**config.mk**
```make
export PLATFORM = asap7
export DESIGN_NAME = mult_share_sched
export DESIGN_NICKNAME = d
export VERILOG_FILES = /design/src/rtl/mult_share_sched.sv
export SDC_FILE = /design/constraint.sdc
export NUM_CORES = 1
export LEC_CHECK = 0
export ABC_AREA = 1
export ABC_CLOCK_PERIOD_IN_PS = 780
export BUFFER_PORTS_ARGS = -buffer_cell BUFx4_ASAP7_75t_R
export CORE_AREA = 1 1 23.5 32.7
export CORNER = TC
export DETAILED_ROUTE_END_ITERATION = 12
export DIE_AREA = 0 0 24.5 33.7
export HOLD_SLACK_MARGIN = 3.0
export PLACE_DENSITY = 0.6
export SYNTH_ARGS = -nofsm -noshare
export SYNTH_HDL_FRONTEND = slang
export SYNTH_SLANG_ARGS = --single-unit
```
**constraint.sdc**
```tcl
# times in ps, capacitances in fF
create_clock -name clk -period 780 [get_ports clk]
set_input_delay 156 -clock clk [delete_from_list [all_inputs] [get_ports clk]]
set_output_delay 156 -clock clk [all_outputs]
set_load 1 [all_outputs]
```
**src/rtl/mult_share_sched.sv**
```systemverilog
// Shares one carry-save multiplier between NREQ valid/ready requesters through a 3-stage stallable pipeline.
// Define MULT_SHARE_FIXPRIO_EN for fixed-priority arbitration (lowest index wins) instead of round-robin.

module csa3 #(
  parameter int W = 34
) (
  input  logic [W-1:0] x,
  input  logic [W-1:0] y,
  input  logic [W-1:0] z,
  output logic [W-1:0] s,
  output logic [W-1:0] c
);
  assign s = x ^ y ^ z;
  assign c = {(x[W-2:0] & y[W-2:0]) | (x[W-2:0] & z[W-2:0]) | (y[W-2:0] & z[W-2:0]), 1'b0};
endmodule

module csa_chain #(
  parameter int W = 34,
  parameter int K = 2
) (
  input  logic [K-1:0][W-1:0] rows,
  output logic [W-1:0]        sum_vec,
  output logic [W-1:0]        carry_vec
);
  logic [W-1:0] s_arr [1:K-1];
  logic [W-1:0] c_arr [1:K-1];

  assign s_arr[1] = rows[0];
  assign c_arr[1] = rows[1];

  for (genvar gi = 2; gi < K; gi++) begin : g_stage
    csa3 #(.W(W)) u_csa (
      .x(s_arr[gi-1]),
      .y(c_arr[gi-1]),
      .z(rows[gi]),
      .s(s_arr[gi]),
      .c(c_arr[gi])
    );
  end

  assign sum_vec   = s_arr[K-1];
  assign carry_vec = c_arr[K-1];
endmodule

module mult #(
  parameter int N    = 17,
  parameter int M    = 17,
  parameter int MULT = 0
) (
  input  logic [N-1:0]   a,
  input  logic [M-1:0]   b,
  output logic [N+M-1:0] out1,
  output logic [N+M-1:0] out2
);
  localparam int W = N + M;
  localparam int R = M + 1;
  localparam int H = R / 2;

  logic [W-1:0]        a_ext;
  logic [R-1:0][W-1:0] pp;

  assign a_ext = {{M{a[N-1]}}, a};

  for (genvar gi = 0; gi < M - 1; gi++) begin : g_pp
    assign pp[gi] = b[gi] ? (a_ext << gi) : '0;
  end
  // The b sign bit weighs -2^(M-1): add ~x here and the +1 completing the negation as an extra row.
  assign pp[M-1] = b[M-1] ? ~(a_ext << (M - 1)) : '0;
  assign pp[M]   = {{(W-1){1'b0}}, b[M-1]};

  if (MULT == 0) begin : g_wallace
    logic [W-1:0] lo_s, lo_c, hi_s, hi_c, mid_s, mid_c;
    // Two half-height chains in parallel, merged by a 4:2 stage.
    csa_chain #(.W(W), .K(H))     u_lo (.rows(pp[H-1:0]), .sum_vec(lo_s), .carry_vec(lo_c));
    csa_chain #(.W(W), .K(R - H)) u_hi (.rows(pp[R-1:H]), .sum_vec(hi_s), .carry_vec(hi_c));
    csa3 #(.W(W)) u_m0 (.x(lo_s), .y(lo_c), .z(hi_s), .s(mid_s), .c(mid_c));
    csa3 #(.W(W)) u_m1 (.x(mid_s), .y(mid_c), .z(hi_c), .s(out1), .c(out2));
  end else begin : g_dadda
    csa_chain #(.W(W), .K(R)) u_all (.rows(pp), .sum_vec(out1), .carry_vec(out2));
  end
endmodule

module mult_share_sched #(
  parameter int N    = 17,
  parameter int M    = 17,
  parameter int NREQ = 4,
  parameter int MULT = 0,
  localparam int IDW = $clog2(NREQ)
) (
  input  logic               clk,
  input  logic               rst_n,
  input  logic [NREQ-1:0]    req_valid,
  output logic [NREQ-1:0]    req_ready,
  input  logic [NREQ*N-1:0]  req_a,
  input  logic [NREQ*M-1:0]  req_b,
  output logic               rsp_valid,
  input  logic               rsp_ready,
  output logic [IDW-1:0]     rsp_id,
  output logic [N+M-1:0]     rsp_data,
  output logic               busy
);
  logic [N-1:0]   a_reg;
  logic [M-1:0]   b_reg;
  logic [IDW-1:0] id1_reg, id2_reg, id3_reg;
  logic           v1_reg, v2_reg, v3_reg;
  logic [N+M-1:0] out1_reg, out2_reg, sum_reg;
  logic [N+M-1:0] m_out1, m_out2;

  logic           adv, hs;
  logic [IDW-1:0] win_id;

  // Gating with rst_n keeps req_ready at zero for as long as reset is held.
  assign adv = rst_n & (~v3_reg | rsp_ready);
  assign hs  = adv & (|req_valid);

`ifdef MULT_SHARE_FIXPRIO_EN
  always_comb begin
    win_id = '0;
    for (int k = NREQ - 1; k >= 0; k--) begin
      if (req_valid[k]) win_id = k[IDW-1:0];
    end
  end
`else
  logic [IDW-1:0]  ptr_reg, ptr_next;
  logic [NREQ-1:0] hi_mask;
  logic [IDW-1:0]  win_hi, win_lo;

  // Requesters at or above ptr win first; otherwise wrap to the lowest valid index.
  always_comb begin
    hi_mask = req_valid & ~((NREQ'(1) << ptr_reg) - NREQ'(1));
    win_hi  = '0;
    win_lo  = '0;
    for (int k = NREQ - 1; k >= 0; k--) begin
      if (hi_mask[k])   win_hi = k[IDW-1:0];
      if (req_valid[k]) win_lo = k[IDW-1:0];
    end
    win_id = (|hi_mask) ? win_hi : win_lo;
  end

  always_comb begin
    ptr_next = ptr_reg;
    if (hs) ptr_next = (win_id == IDW'(NREQ - 1)) ? '0 : win_id + 1'b1;
  end

  always_ff @(posedge clk or negedge rst_n) begin
    if (!rst_n) ptr_reg <= '0;
    else        ptr_reg <= ptr_next;
  end
`endif

  always_comb begin
    req_ready = '0;
    if (hs) req_ready[win_id] = 1'b1;
  end

  mult #(.N(N), .M(M), .MULT(MULT)) u_mult (
    .a(a_reg),
    .b(b_reg),
    .out1(m_out1),
    .out2(m_out2)
  );

  // All three stages move together; a stalled output freezes the whole pipe.
  always_ff @(posedge clk or negedge rst_n) begin
    if (!rst_n) begin
      a_reg    <= '0;
      b_reg    <= '0;
      id1_reg  <= '0;
      v1_reg   <= 1'b0;
      out1_reg <= '0;
      out2_reg <= '0;
      id2_reg  <= '0;
      v2_reg   <= 1'b0;
      sum_reg  <= '0;
      id3_reg  <= '0;
      v3_reg   <= 1'b0;
    end else if (adv) begin
      v1_reg <= hs;
      if (hs) begin
        a_reg   <= req_a[win_id*N +: N];
        b_reg   <= req_b[win_id*M +: M];
        id1_reg <= win_id;
      end
      out1_reg <= m_out1;
      out2_reg <= m_out2;
      id2_reg  <= id1_reg;
      v2_reg   <= v1_reg;
      sum_reg  <= out1_reg + out2_reg;
      id3_reg  <= id2_reg;
      v3_reg   <= v2_reg;
    end
  end

  assign rsp_valid = v3_reg;
  assign rsp_id    = id3_reg;
  assign rsp_data  = sum_reg;
  assign busy      = v1_reg | v2_reg | v3_reg;
endmodule

```
== Word level (Yosys, flattened, before mapping) ==
Index checks and enable logic that the tools add are counted.
Storage, ports and cells
  bits in registers: 146
  logic and storage cells: 177
Cells by class
  add/subtract/negate cells: 3
  multiply operators: 1
  $lt $le $gt $ge: 2
  equal/unequal tests: 1
  shift-type cells: 3
  multiplexer cells: 30
  bitwise operators: 121
  reductions and logical operators: 4
Operator list (number)
  33-bit AND: 46
  33-bit bitwise OR: 32
  34-bit XOR: 31
  34-bit two-way mux: 17
  68-bit by 8-bit variable part select with 17-bit output: 2
  33-bit by 1-bit AND with 33-bit output: 2
  34-bit adder: 1
  34-bit NOT: 1
  34-bit by 1-bit XOR with 34-bit output: 1
  2-bit two-way mux: 10
  4-bit OR reduction: 2
  2-bit by 5-bit multiplier with 7-bit output (second input constant): 1
  4-bit AND: 1
  4-bit two-way mux: 1
  4-bit NOT: 1
  1-bit by 2-bit << shifter with 4-bit output (first input constant): 1
  4-bit by 1-bit subtractor with 4-bit output (second input constant): 1
  2-bit by 3-bit < comparator with 1-bit output (second input constant): 1
  1-bit bitwise OR: 3
  2-bit by 1-bit adder with 2-bit output (second input constant): 1
  1-bit AND: 2
  1-bit demux with 2-bit select: 1
  2-bit equality test (second input constant): 1
  2-bit by 1-bit greater-or-equal comparator with 1-bit output (second input constant): 1
  4 further kinds: 4

== Logic depth before layout (Yosys ltp) ==
Gate-level depths: netlist of the first run.
  word-level depth: 28
  gate-level depth with buffers: 29
  mapped depth without buffers: 29

== Hierarchy ==
From an unflattened synthesis of the first run, not the netlist that was laid out.
Unflattened totals
  cell total of the unflattened synthesis: 3169
  area, all modules: 344.001 um2
By module, submodules not included
  csa3: times used 16, cells each 103, area each 10.089 um2
  mult_share_sched: times used 1, cells each 1196, area each 151.253 um2
  mult: times used 1, cells each 325, area each 31.318 um2

== Worst setup path after synthesis of the first run ==
No wires, ideal clock.
  path type: register to register
  start point: register a_reg[9]
  end point: register out1_reg[11]
  arrival: 792.3 ps
  required time: 760.8 ps
  path slack: -31.5 ps
  cell stages (with the launch flop): 18
  path buffers: 1
  cell sequence: DFFASRHQNx1 > BUFx2 > INVx1 > AND3x1 > INVx1 > NAND2x1 > XNOR2x2 > FAx1 > FAx1 > INVx1 > FAx1 > FAx1 > FAx1 > FAx1 > INVx1 > FAx1 > FAx1 > AO21x1
On the way
  longest elaborated chain between the ends: 21
  elaborated cells between the ends (all ways): 61
  classes of those cells: mux: 3; bitwise: 58
Ends and longest elaborated chain
  from (decl): RTL line 102  | logic [N-1:0] a_reg;
  from (signal assigned): RTL line 180  | a_reg <= req_a[win_id*N +: N];
  34-bit two-way mux: RTL line 65  | assign pp[gi] = b[gi] ? (a_ext << gi) : '0;
  33-bit AND or 34-bit XOR (tied branches): RTL line 14, 13
  33-bit bitwise OR or 34-bit XOR (tied branches): RTL line 14, 13
  33-bit bitwise OR, or another cell as far along: RTL line 14  | assign c = {(x[W-2:0] & y[W-2:0]) | (x[W-2:0] & z[W-2:0]) | (y[W-2:0] & z[W-2:0]), 1'b0};
  33-bit AND, or another cell as far along: RTL line 14
  33-bit bitwise OR, or another cell as far along (2 in series): RTL line 14
  34-bit XOR, or another cell as far along (8 in series): RTL line 13  | assign s = x ^ y ^ z;
  34-bit XOR or 33-bit bitwise OR (tied branches): RTL line 13, 14
  34-bit XOR, or another cell as far along: RTL line 13
  34-bit XOR or 33-bit bitwise OR (tied branches) (2 in series): RTL line 13, 14
  34-bit XOR * (2 in series): RTL line 13
  named net m_out1[11]: RTL line 107  | logic [N+M-1:0] m_out1, m_out2;
  to (signal assigned): RTL line 184  | out1_reg <= m_out1;
  to (decl): RTL line 106  | logic [N+M-1:0] out1_reg, out2_reg, sum_reg;
Mark *: on every way through the listed nets, which the timed path passes. The rest lies on a longest branch.
A chain may end at the register's enable or synchronous reset.

== Final worst setup path of the first run ==
  start point: register b_reg[1]
  end point: register out1_reg[11]
On the way
  longest elaborated chain between the ends: 27
  elaborated cells between the ends (all ways): 58
  classes of those cells: mux: 1; bitwise: 57
Ends and longest elaborated chain
  from (decl): RTL line 103  | logic [M-1:0] b_reg;
  from (signal assigned): RTL line 181  | b_reg <= req_b[win_id*M +: M];
  34-bit two-way mux *: RTL line 65
  33-bit AND: RTL line 14
  33-bit bitwise OR (2 in series): RTL line 14
  33-bit AND: RTL line 14
  33-bit bitwise OR (2 in series): RTL line 14
  33-bit AND: RTL line 14
  33-bit bitwise OR (2 in series): RTL line 14
  33-bit AND: RTL line 14
  (+5 left out)
  33-bit AND: RTL line 14
  33-bit bitwise OR (2 in series): RTL line 14
  33-bit AND: RTL line 14
  33-bit bitwise OR (2 in series): RTL line 14
  33-bit AND: RTL line 14
  33-bit bitwise OR (2 in series): RTL line 14
  34-bit XOR * (2 in series): RTL line 13
  named net m_out1[11]: RTL line 107
Marked as above.

==> summary.md, run 1 <==
The most used cell along the critical path was FAx1_ASAP7_75t_R. The transition time of the tightest slew-check pin works out to 260.4 ps. The logs give 0 for the remaining routing DRC violations and 34.60% for the initial core utilization.

The largest stage delay on the critical path was 78 ps; the H-tree level count was 4. Summing all non-filler instances in the final layout gives an area of 293.9 um2. The floorplan has 117 rows. Setup repair after global routing could not meet its margin everywhere. Of the synthesized area, sequential elements account for 22.39%.

The remaining number of nets flagged by the antenna check after routing is 0. STA classifies the critical path startpoint as a register. The path class of the tightest hold or removal check is reg2reg.

The deepest clock path buffer count was 2. The largest area contributor in the netlist is DFFASRHQNx1_ASAP7_75t_R. In the global route stage, overall resource usage came out at 8.153%. For this run, the detailed router's first-pass iteration total came to 4. Based on the critical path, the design can be clocked at up to 1253 MHz. Data arrives at the worst endpoint at 857 ps. Yosys attributes the largest share of cell area to DFFASRHQNx1_ASAP7_75t_R, FAx1_ASAP7_75t_R, NOR2x1_ASAP7_75t_R, NAND2x1_ASAP7_75t_R, INVx1_ASAP7_75t_R. The tree built by TritonCTS fans out to 145 sinks. After clock tree synthesis, the clock-pin slew on the worst setup and hold paths is 14 ps. The tools report the count of boundary I/O pins as 185. The die is 33.70 um tall. The checks that failed: setup timing. The core area is 709.6 um2, and the post-place instance area is 278.0 um2. The die covers 825.7 um2. The tools report the number of global-route vias before repair as 16795. Synthesis instantiated 43 different standard cells from the library. STA classifies the critical path endpoint as a register. After legalization and detailed placement, the total HPWL measured 4500 um. The required time of the critical path was 839 ps.

Dividing the detail-routed via count by the number of cells gives 6.417. The antenna diode count was 0. At the placement stage, the worst setup path has a slack of -37.88 ps. The first global-routing pass estimated 8676 um of wire. The area overhead of the layout relative to synthesis works out to 19.72%.

Summed over all layers, the global routing overflow is 0. Count of vias placed by the detailed router: 16921. Count of warnings emitted by yosys: 1.

The cell area after technology mapping is 245.5 um2, and the share of async-settable or async-resettable flops after synthesis is 100.0%. The critical path in this run is classified as reg2reg. The worst setup skew after layout is 8.275 ps, and the clock latency reported for the late side of the worst-skew pair is 82 ps. Clock tree synthesis selected as its root buffer the cell BUFx8_ASAP7_75t_R. For this run, the post-layout net count is 2771. The sum of negative setup slack is -58.82 ps.

The synthesized area per cell is 0.1229 um2, and the CTS buffer count is 17. The logs give 0 for the number of buffers inserted for hold repair after clock tree synthesis and 0 for the reported max-cap violation count. The logs give 403 for the iteration-0 DRC count of the detailed router and 100 for the maximum number of pins on one net before global-route repair.

The run finished, with violations left. TritonCTS built the clock tree. The minimum clock period works out to 798.2 ps. The global placer's final weighted congestion was 0.6228; the post-route fraction of the period consumed by the critical path was 102.3%.

Measured against its own limit, the worst slew margin works out to 18.64%. The total count of hold-check failures in the final report came out at 0. Counting every instance in the synthesized netlist gives 1997. Of all nets on the critical path, the largest fanout is 3. The share of cells above drive strength 1 is 32.92%, and the final worst slack is -18.16 ps.

The horizontal die dimension works out to 24.50 um. The count of buffers added on input and output ports is 184. The count of fill cells added during filler insertion was 3514. Setup violations remaining at the end of the flow were counted as 8. The leading register cell type out of synthesis is DFFASRHQNx1_ASAP7_75t_R. Walking the worst path, the cells encountered are BUFx3 -> NOR2x2 -> AND3x1 -> INVx1 -> NAND2x1 -> XNOR2x2 -> FAx1 -> BUFx3 -> FAx1 -> INVx1 -> FAx1 -> FAx1 -> FAx1 -> FAx1 -> INVx1 -> FAx1 -> FAx1 -> AO21x1. The final layout contains routed wiring with a total length of 5314 um. The number of pins exceeding their max-slew limit in the final report is 0, and the area share of the largest cell type after synthesis is 22.39%. Counting flops and latches in the post-synthesis netlist gives 145. Among all stages on the critical path, the largest delay is contributed by FAx1_ASAP7_75t_R. After detailed routing, the average wire length per cell comes to 2.015 um.
## repair_timing
item / 4_1_cts / 5_1_grt
endpoints found under the setup margin: 25 / 42
resized for setup: 54 / 28
setup buffers: 40 / 22
cloned: 0 / 0
pin swaps: 112 / 93
## kinds of logic (layout without fill, tap and decap cells)
kind of cell	count (synthesis)	after routing	synth area share [%]
flip-flops	145	145	22.39
adder cells (fa/ha/maj)	238	238	19.76
AND/OR/NAND/NOR	608	608	22.59
XOR/XNOR	107	107	6.990
buffers and inverters	468	730	9.757
other	1	145	0.01782
AO/OA/AOI/OAI	430	430	18.50
## synthesized netlist by cell type, types with 6 or more instances
cell type and count:
AND3x1_ASAP7_75t_R 16, AO21x1_ASAP7_75t_R 138, XNOR2x2_ASAP7_75t_R 36, INVx1_ASAP7_75t_R 356, AOI21x1_ASAP7_75t_R 37, DFFASRHQNx1_ASAP7_75t_R 145, AND2x2_ASAP7_75t_R 51, FAx1_ASAP7_75t_R 237
OAI21x1_ASAP7_75t_R 36, AO22x1_ASAP7_75t_R 12, OA211x2_ASAP7_75t_R 17, INVx2_ASAP7_75t_R 7, NAND3x1_ASAP7_75t_R 6, NOR2x1_ASAP7_75t_R 276, NAND2x2_ASAP7_75t_R 8, BUFx2_ASAP7_75t_R 98
OR3x1_ASAP7_75t_R 13, XOR2x2_ASAP7_75t_R 71, AO221x1_ASAP7_75t_R 22, OA21x2_ASAP7_75t_R 147, NOR2x2_ASAP7_75t_R 7, OR2x2_ASAP7_75t_R 30, AO32x1_ASAP7_75t_R 9, NAND2x1_ASAP7_75t_R 186
## worst max-delay path: cells and delay by family, from the launching register on
family / cells / cell delay (ps)
AOI/OAI and AO/OA: 1 / 23
and+or+nand+nor: 3 / 54
adders and majority gates: 8 / 477
DFF: 1 / 69
buffers and inverters: 5 / 112
xor gates and xnor gates: 1 / 38
## placed cells by master, fill, tap and decap left out, types with 3 or more instances in the layout
| master | netlist | final |
|---|---|---|
| AND2x2_ASAP7_75t_R | 51 | 51 |
| AND2x4_ASAP7_75t_R | 4 | 4 |
| AND3x1_ASAP7_75t_R | 16 | 15 |
| AO21x1_ASAP7_75t_R | 138 | 136 |
| AO221x1_ASAP7_75t_R | 22 | 22 |
| AO22x1_ASAP7_75t_R | 12 | 10 |
| AO32x1_ASAP7_75t_R | 9 | 9 |
| AOI21x1_ASAP7_75t_R | 37 | 37 |
| BUFx12f_ASAP7_75t_R | 0 | 6 |
| BUFx16f_ASAP7_75t_R | 0 | 16 |
| BUFx3_ASAP7_75t_R | 1 | 115 |
| BUFx4_ASAP7_75t_R | 0 | 184 |
| BUFx4f_ASAP7_75t_R | 2 | 4 |
| BUFx6f_ASAP7_75t_R | 3 | 25 |
| DFFASRHQNx1_ASAP7_75t_R | 145 | 145 |
| FAx1_ASAP7_75t_R | 237 | 237 |
| INVx1_ASAP7_75t_R | 356 | 340 |
| INVx2_ASAP7_75t_R | 7 | 22 |
| INVx3_ASAP7_75t_R | 1 | 5 |
| INVx4_ASAP7_75t_R | 0 | 3 |
| NAND2x1_ASAP7_75t_R | 186 | 174 |
| NAND2x2_ASAP7_75t_R | 8 | 20 |
| NAND3x1_ASAP7_75t_R | 6 | 6 |
| NOR2x1_ASAP7_75t_R | 276 | 270 |
| NOR2x2_ASAP7_75t_R | 7 | 13 |
| NOR3x1_ASAP7_75t_R | 3 | 3 |
| OA211x2_ASAP7_75t_R | 17 | 17 |
| OA21x2_ASAP7_75t_R | 147 | 147 |
| OAI21x1_ASAP7_75t_R | 36 | 36 |
| OAI22x1_ASAP7_75t_R | 4 | 4 |
| OR2x2_ASAP7_75t_R | 30 | 30 |
| OR3x1_ASAP7_75t_R | 13 | 13 |
| TIEHIx1_ASAP7_75t_R | 1 | 145 |
| XNOR2x2_ASAP7_75t_R | 36 | 36 |
| XOR2x2_ASAP7_75t_R | 71 | 71 |
## routing by layer
metal / track usage, % / vias up / wire length, um
M7: 0 / - / 0
M6: 0 / 0 / 0
M5: 1.600 / 0 / 99
M4: 2.529 / 79 / 516
M3: 17.45 / 898 / 2828
M2: 18.04 / 9650 / 1869
M1: - / 6294 / -
## worst paths after layout
path | startpoint | to | slack [ps] | cells past startpoint
worst max-delay path | b_reg[1] | out1_reg[11] | -18 | 18
worst min-delay path | out1_reg[9] | out1_reg[9] | 56 | 1
worst max register to register | b_reg[1] | out1_reg[11] | -18 | 18
worst min register to register | out1_reg[9] | out1_reg[9] | 56 | 1
max in group asynchronous | rst_n | a_reg[15] | 455 | 3
min in group asynchronous | rst_n | rsp_data[4] | 84 | 1
## cell type report
cell class / count / area [um2] / area share [%]
Sequential cell: 145 / 54.97 / 18.70
Multi-Input combinational cell: 1383 / 167.8 / 57.08
Tie cell: 145 / 6.342 / 2.158
Clock inverter: 10 / 1.123 / 0.3819
Inverter: 364 / 16.30 / 5.546
Timing Repair Buffer: 335 / 34.64 / 11.79
Clock buffer: 21 / 5.963 / 2.029
Tap cell: 234 / 6.823 / 2.321
## stage by stage
stage / instances / hold WS (ps) / utilization (%)
after floorplan: 2141 / 54.74 / -
after global placement: 2545 / 57.01 / 39.17
after detailed placement: 2545 / 57.59 / 39.17
after CTS: 2615 / 57.27 / 40.98
after global routing: 2637 / 58.60 / 41.42
final: 2637 / 56.48 / 41.42
Power of run 1 is not shown: default switching activity piles up to over one toggle a cycle in this logic, so the estimate is an artifact.
==> run 2, diff against run 1 <==
Settings changed: CTS_BUF_LIST set to BUFx8_ASAP7_75t_R, PLACE_DENSITY 0.6 to 0.65.
==> run 2 against run 1 <==
The flow still finishes with violations (setup timing); count of clock-buffer cells in the layout fell by 3; critical endpoint is now out1_reg[9]; non-clock buffer count is 6 lower; utilization is 0.17 points lower; via count grew 1.2%; setup slack gained 2.0 ps; sequential share of layout area grew 0.079 points; first-iteration DRC count rose by 1.5%.
==> summary.md, run 2 (synthesized netlist as in run 1, its figures left out) <==
After detailed routing, the M3 layer carries 2856 um of wire. The global placer's final weighted congestion was 0.6135. STA classifies the critical path startpoint as a register.

The mean routed wirelength per cell works out to 2.058 um. The finished layout holds 2632 standard cells, fillers aside. The tools report the required time of the critical path as 826 ps. The arrival time of data at the critical path endpoint was 842 ps. The logs give 17 for the CTS buffer count and 0 for the antenna diode count. For this run, design rule violations remaining after detail routing come to 0.

In this run the standard cell core region covers 709.6 um2. The run gives 0 as the remaining number of nets flagged by the antenna check after routing. The critical path capture point type is a register. The reported max-cap violation count was 0.

Counting cells, the worst reg-to-reg path comes to 23. Setup repair after global routing could not meet its margin everywhere. For the number of clock sinks, the log shows 145. The detailed router used layers up to and including M5. The flow ran to the end, but the final reports show violations. The tools report the first-pass GRT wire length as 8738 um.

The total M4 wirelength after detailed routing is 580 um. The largest stage delay on the critical path was 73 ps. The endpoint identified for the worst register-to-register timing path is out1_reg[9]. The transition time of the tightest slew-check pin is 287.9 ps. The share of cells above drive strength 1 came out at 33.28%.

The number of placed instances, taps included is 2543, and the total count of hold-check failures in the final report is 0. For this run the aggregate overflow at the end of global routing stands at 0. The tools report the final worst slack as -16.20 ps. The H-tree level count is 4, and the final HPWL from detailed placement is 4604 um. The clock latency reported for the late side of the worst-skew pair was 68 ps.

Before antenna repair, the detailed router went through 4 iterations. The routed wire length is 5416 um. Number of pins exceeding their max-slew limit in the final report: 0. In the layout the commonest cells are INVx1_ASAP7_75t_R, NOR2x1_ASAP7_75t_R, FAx1_ASAP7_75t_R, BUFx4_ASAP7_75t_R, NAND2x1_ASAP7_75t_R. In this run, the number of DRC markers left after iteration 0 of detailed routing was 409.

Horizontal die dimension: 24.50 um. The startpoint identified for the worst hold timing path is out1_reg[9]. The tools report the end of the worst hold path as out1_reg[9]. Registers take 54.97 um2.

Clock skew on the completed layout was measured at 5.404 ps. The die covers 825.7 um2. The count of boundary I/O pins is 185. Detail-routed via count per cell: 6.506. The logs give -16 ps for the flop-to-flop setup slack and 34.60% for the initial core utilization. The tools report the setup-violating endpoint count in the final report as 9.

The worst hold path depth works out to 1. The path class of the tightest hold or removal check is reg2reg. The remaining max-slew budget at the tightest pin was 10.03%. Count of fill cells added during filler insertion: 3426.

The kind of cell adding the most delay to the critical path is adder cells. During placement, the flow inserted port buffers numbering 184. The logs give 1256 MHz for the achievable clock frequency and 2 for the deepest clock path buffer count.

Clock tree synthesis selected as its root buffer the cell BUFx8_ASAP7_75t_R. Dividing the final minimum period by the clock period gives 102.1%. The final reports fail on setup timing.

Entering global routing, the biggest net connects 123 pins. The detailed router put a total of 1804 um of wire on M2. The library cell contributing the largest single delay on the critical path was FAx1_ASAP7_75t_R. The critical path in this run is classified as reg2reg. The tools report the overall fraction of global-route tracks in use as 8.234%.

TritonCTS built the clock tree. For this run, the post-layout net count is 2765. The number of buffers and inverters on the critical path is 11. Commonest non-fill, non-tap cell in the layout: INVx1_ASAP7_75t_R.

For the count of vias placed by the detailed router, the log shows 17123. The number of global-route vias before repair was 16620; the number of rows in the core area was 117. The multi-input combinational cells in the finished layout cover a total of 168.3 um2. The source of the worst register-to-register timing path is b_reg[0].

Counting stages on the worst path, the most repeated cell is FAx1_ASAP7_75t_R. Clock transition at the registers of the reported paths: 20 ps. The floorplan step set the die height to 33.70 um. Traced cell by cell, the critical path runs through BUFx3 -> BUFx3 -> BUFx3 -> NOR2x2 -> BUFx3 -> BUFx6f -> XNOR2x2 -> FAx1 -> INVx1 -> FAx1 -> FAx1 -> INVx1 -> FAx1 -> BUFx3 -> FAx1 -> INVx1 -> FAx1 -> INVx1 -> FAx1 -> BUFx3 -> OAI21x1 -> AO21x1 -> OAI21x1. The routed design could run at a clock period as short as 796.2 ps. In this run the worst path has a maximum fanout of 3. The area overhead of the layout relative to synthesis works out to 19.22%.
-- run 2: worst max path at each step --
stage	start	to	slack (ps)	depth (start not counted)
after floorplan	a_reg[9]	out1_reg[11]	-6	17
after global placement	b_reg[1]	out1_reg[11]	-42	16
after detailed placement	b_reg[1]	out1_reg[11]	-47	16
after CTS	a_reg[10]	out1_reg[21]	-15	14
after global routing	b_reg[0]	out1_reg[17]	-50	18
final	b_reg[0]	out1_reg[9]	-16	23
-- run 2: final cells by class --
type,count,area share (%)
Timing Repair Buffer,329,11.63
Multi-Input combinational cell,1383,57.51
Clock buffer,18,1.076
Tie cell,145,2.167
Inverter,364,5.589
Sequential cell,145,18.78
Tap cell,234,2.331
Clock inverter,14,0.9215
-- run 2: layer usage --
metal	vias to the layer above	track usage (%)
M1	6279	-
M2	9777	17.74
M3	967	17.33
M4	100	2.809
M5	0	2.275
M6	0	0
M7	-	0
-- run 2: stage by stage --
step	setup WS [ps]	instance area [um2]	util [%]	TNS (ps)	hold slack [ps]
after floorplan	-5.835	251.9	-	-5.835	54.74
after global placement	-41.73	277.9	39.16	-175.5	56.95
after detailed placement	-46.51	277.9	39.16	-349.8	58.61
after CTS	-14.79	286.8	40.41	-53.89	58.04
after global routing	-50.41	292.7	41.25	-762.2	59.93
final	-16.20	292.7	41.25	-88.11	58.13
-- run 2: what timing repair did --
item,CTS,global route
gates cloned,0,0
setup endpoints to repair,24,41
hold endpoints to repair,0,0
hold buffers,0,0
resized for setup,28,53
pin swaps,93,89
setup buffers,22,36
Power of run 2 is left out for the same reason.
==> run 3, diff against run 2 <==
Settings changed: PLACE_DENSITY 0.65 to not set.
==> run 3 against run 2 <==
Cell count is 0.15% higher; sequential share of layout area is 0.14 points higher; worst hold slack worse by 1.7 ps; wire length is 2.1% lower; count of clock-buffer cells in the layout stayed put; non-clock buffer count is 5 higher; the flow still finishes with violations (setup timing); flip-flop and latch count stayed put; cell area is 0.73% lower; die area stayed put; via count is 1.3% lower; setup slack better by 2.6 ps; highest routed layer unchanged; global-route usage is 0.14 points lower.
==> summary.md, run 3 (synthesized netlist as in run 1, its figures left out) <==
The run finished, with violations left. The final reports fail on setup timing. The logs give 5.727 ps for the worst setup skew after layout and 16759 for the number of global-route vias before repair.

STA classifies the critical path startpoint as a register. STA puts the critical path data required time at 826 ps. Counting I/O delays and the setup requirement, the final critical path takes 793.6 ps. The overall die area is 825.7 um2, and the remaining number of nets flagged by the antenna check after routing is 0. Derived from the worst setup path, the maximum achievable clock frequency is 1260 MHz.

The deepest clock path buffer count is 2, and the transition time of the tightest slew-check pin is 257.5 ps. After detailed routing, the average wire length per cell comes to 2.011 um. The tools report the critical path capture point type as a register. The maximum number of pins on one net before global-route repair came out at 100.

Setup repair after global routing could not meet its margin everywhere. The startpoint identified for the worst hold timing path is out1_reg[9]. The remaining max-slew budget at the tightest pin was 19.52%; the number of buffers inserted for hold repair after clock tree synthesis was 0.

The routed wire length is 5300 um, and the reported max-cap violation count is 0. The share of cells above drive strength 1 came out at 32.97%. Tracing the worst setup path back leads to its startpoint at b_reg[2]. The tightest min-delay check is of the reg2reg type. The tools report the root buffer selected by CTS as BUFx8_ASAP7_75t_R. Horizontal die dimension: 24.50 um. Die outline height: 33.70 um. Setup violations remaining at the end of the flow were counted as 10. The layout has 3518 filler cells. For this run, the post-layout net count is 2770. The number of pins exceeding their max-slew limit in the final report is 0. CTS buffer count: 17. The logs give -13.58 ps for the final worst slack and 2636 for the non-filler instance count after layout. The logs give 4500 um for the final HPWL from detailed placement and 0 for the antenna diode count. At the end of routability-driven placement, the weighted congestion stood at 0.6228. Counting every sink on the clock net gives 145. In the routed layout, each cell is associated on average with a via count of 6.412. The total area inside the core boundary comes to 709.6 um2.

Including well taps, the total number of placed cells is 2545. In the routed design, unresolved DRC markers number 0. For this block, the via count after detailed routing is 16903. Clock latency on the worst-skew pair, taken at its later pin, is 68 ps. The worst path uses 101.7% of the clock period.

The initialized floorplan defines 117 standard-cell rows. For this run the aggregate overflow at the end of global routing stands at 0. The arrival time of data at the critical path endpoint was 840 ps. Leaving out fill and tap cells, the most frequent cell in the layout is INVx1_ASAP7_75t_R. The area overhead of the layout relative to synthesis works out to 18.34%. In this run the number of H-tree levels came out at 4.

Prior to clock tree synthesis, the placed netlist has a worst setup slack of -37.88 ps. Clock-pin slew was measured on the worst setup and hold paths at 21 ps. For this configuration, the core starts out at a cell density of 34.60%.

In the global route stage, overall resource usage came out at 8.091%. In this run the tool buffered the top-level ports with 184 buffer cells. Along the worst path, the maximum fanout reaches 5. The run gives 0 as the total count of hold-check failures in the final report. TritonCTS built the clock tree.

For the number of optimization iterations in the first detailed-route pass, the log shows 4. Source of the worst register-to-register timing path: b_reg[2]. During I/O placement, the number of pins put on the boundary was 185. The first global-routing pass estimated 8607 um of wire.

By startpoint and endpoint, the worst setup path is classified as reg2reg. In the layout the commonest cells are INVx1_ASAP7_75t_R, NOR2x1_ASAP7_75t_R, FAx1_ASAP7_75t_R, BUFx4_ASAP7_75t_R, NAND2x1_ASAP7_75t_R. The iteration-0 DRC count of the detailed router was 466.
[run 3: cell type report]
cell class | count | area, um2 | area share [%]
Multi-Input combinational cell | 1383 | 167.7 | 57.73
Sequential cell | 145 | 54.97 | 18.92
Timing Repair Buffer | 334 | 33.94 | 11.68
Inverter | 364 | 16.32 | 5.615
Tap cell | 234 | 6.823 | 2.348
Tie cell | 145 | 6.342 | 2.183
Clock buffer | 18 | 3.149 | 1.084
Clock inverter | 13 | 1.283 | 0.4416
[run 3: critical path, cell delays in order, from the launching register on]
cell	delay [ps]
DFFASRHQNx1_ASAP7_75t_R	68
INVx2_ASAP7_75t_R	23
BUFx3_ASAP7_75t_R	23
AND3x1_ASAP7_75t_R	27
INVx1_ASAP7_75t_R	11
NAND2x1_ASAP7_75t_R	12
XNOR2x2_ASAP7_75t_R	38
FAx1_ASAP7_75t_R	40
BUFx3_ASAP7_75t_R	25
FAx1_ASAP7_75t_R	52
INVx1_ASAP7_75t_R	22
FAx1_ASAP7_75t_R	65
FAx1_ASAP7_75t_R	78
FAx1_ASAP7_75t_R	77
FAx1_ASAP7_75t_R	52
INVx1_ASAP7_75t_R	23
FAx1_ASAP7_75t_R	64
FAx1_ASAP7_75t_R	47
AO21x1_ASAP7_75t_R	23
[run 3: timing repair]
item | CTS | global route
pin swaps | 84 | 94
setup buffers | 28 | 33
endpoints found under the setup margin | 24 | 42
gates resized for setup | 34 | 41
gates cloned | 0 | 0
[run 3: path summary, 6_finish.rpt]
path / to / slack [ps] / cells past startpoint
max: out1_reg[11] / -14 / 18
min in group asynchronous: rsp_data[4] / 97 / 1
min: out1_reg[9] / 56 / 1
max reg2reg: out1_reg[11] / -14 / 18
max in group asynchronous: a_reg[14] / 445 / 3
min reg2reg: out1_reg[9] / 56 / 1
[run 3: through the flow]
stage | utilization (%) | area, um2 | hold slack (ps) | TNS, ps
after floorplan | - | 251.9 | 54.74 | -5.835
after global placement | 39.17 | 278.0 | 57.01 | -181.1
after detailed placement | 39.17 | 278.0 | 57.59 | -346.5
after CTS | 40.33 | 286.2 | 57.19 | -111.9
after global routing | 40.94 | 290.6 | 58.49 | -715.5
final | 40.94 | 290.6 | 56.45 | -47.42
[run 3: per-layer routing]
metal	wire length (um)	GRT usage [%]	part of all wire, %	up-vias
M4	513	2.581	9.7	82
M1	-	-	-	6292
M3	2814	17.41	53	852
M7	0	0	0	-
M2	1855	17.77	35	9677
M5	117	1.537	2.2	0
M6	0	0	0	0
Power of run 3 is left out for the same reason.
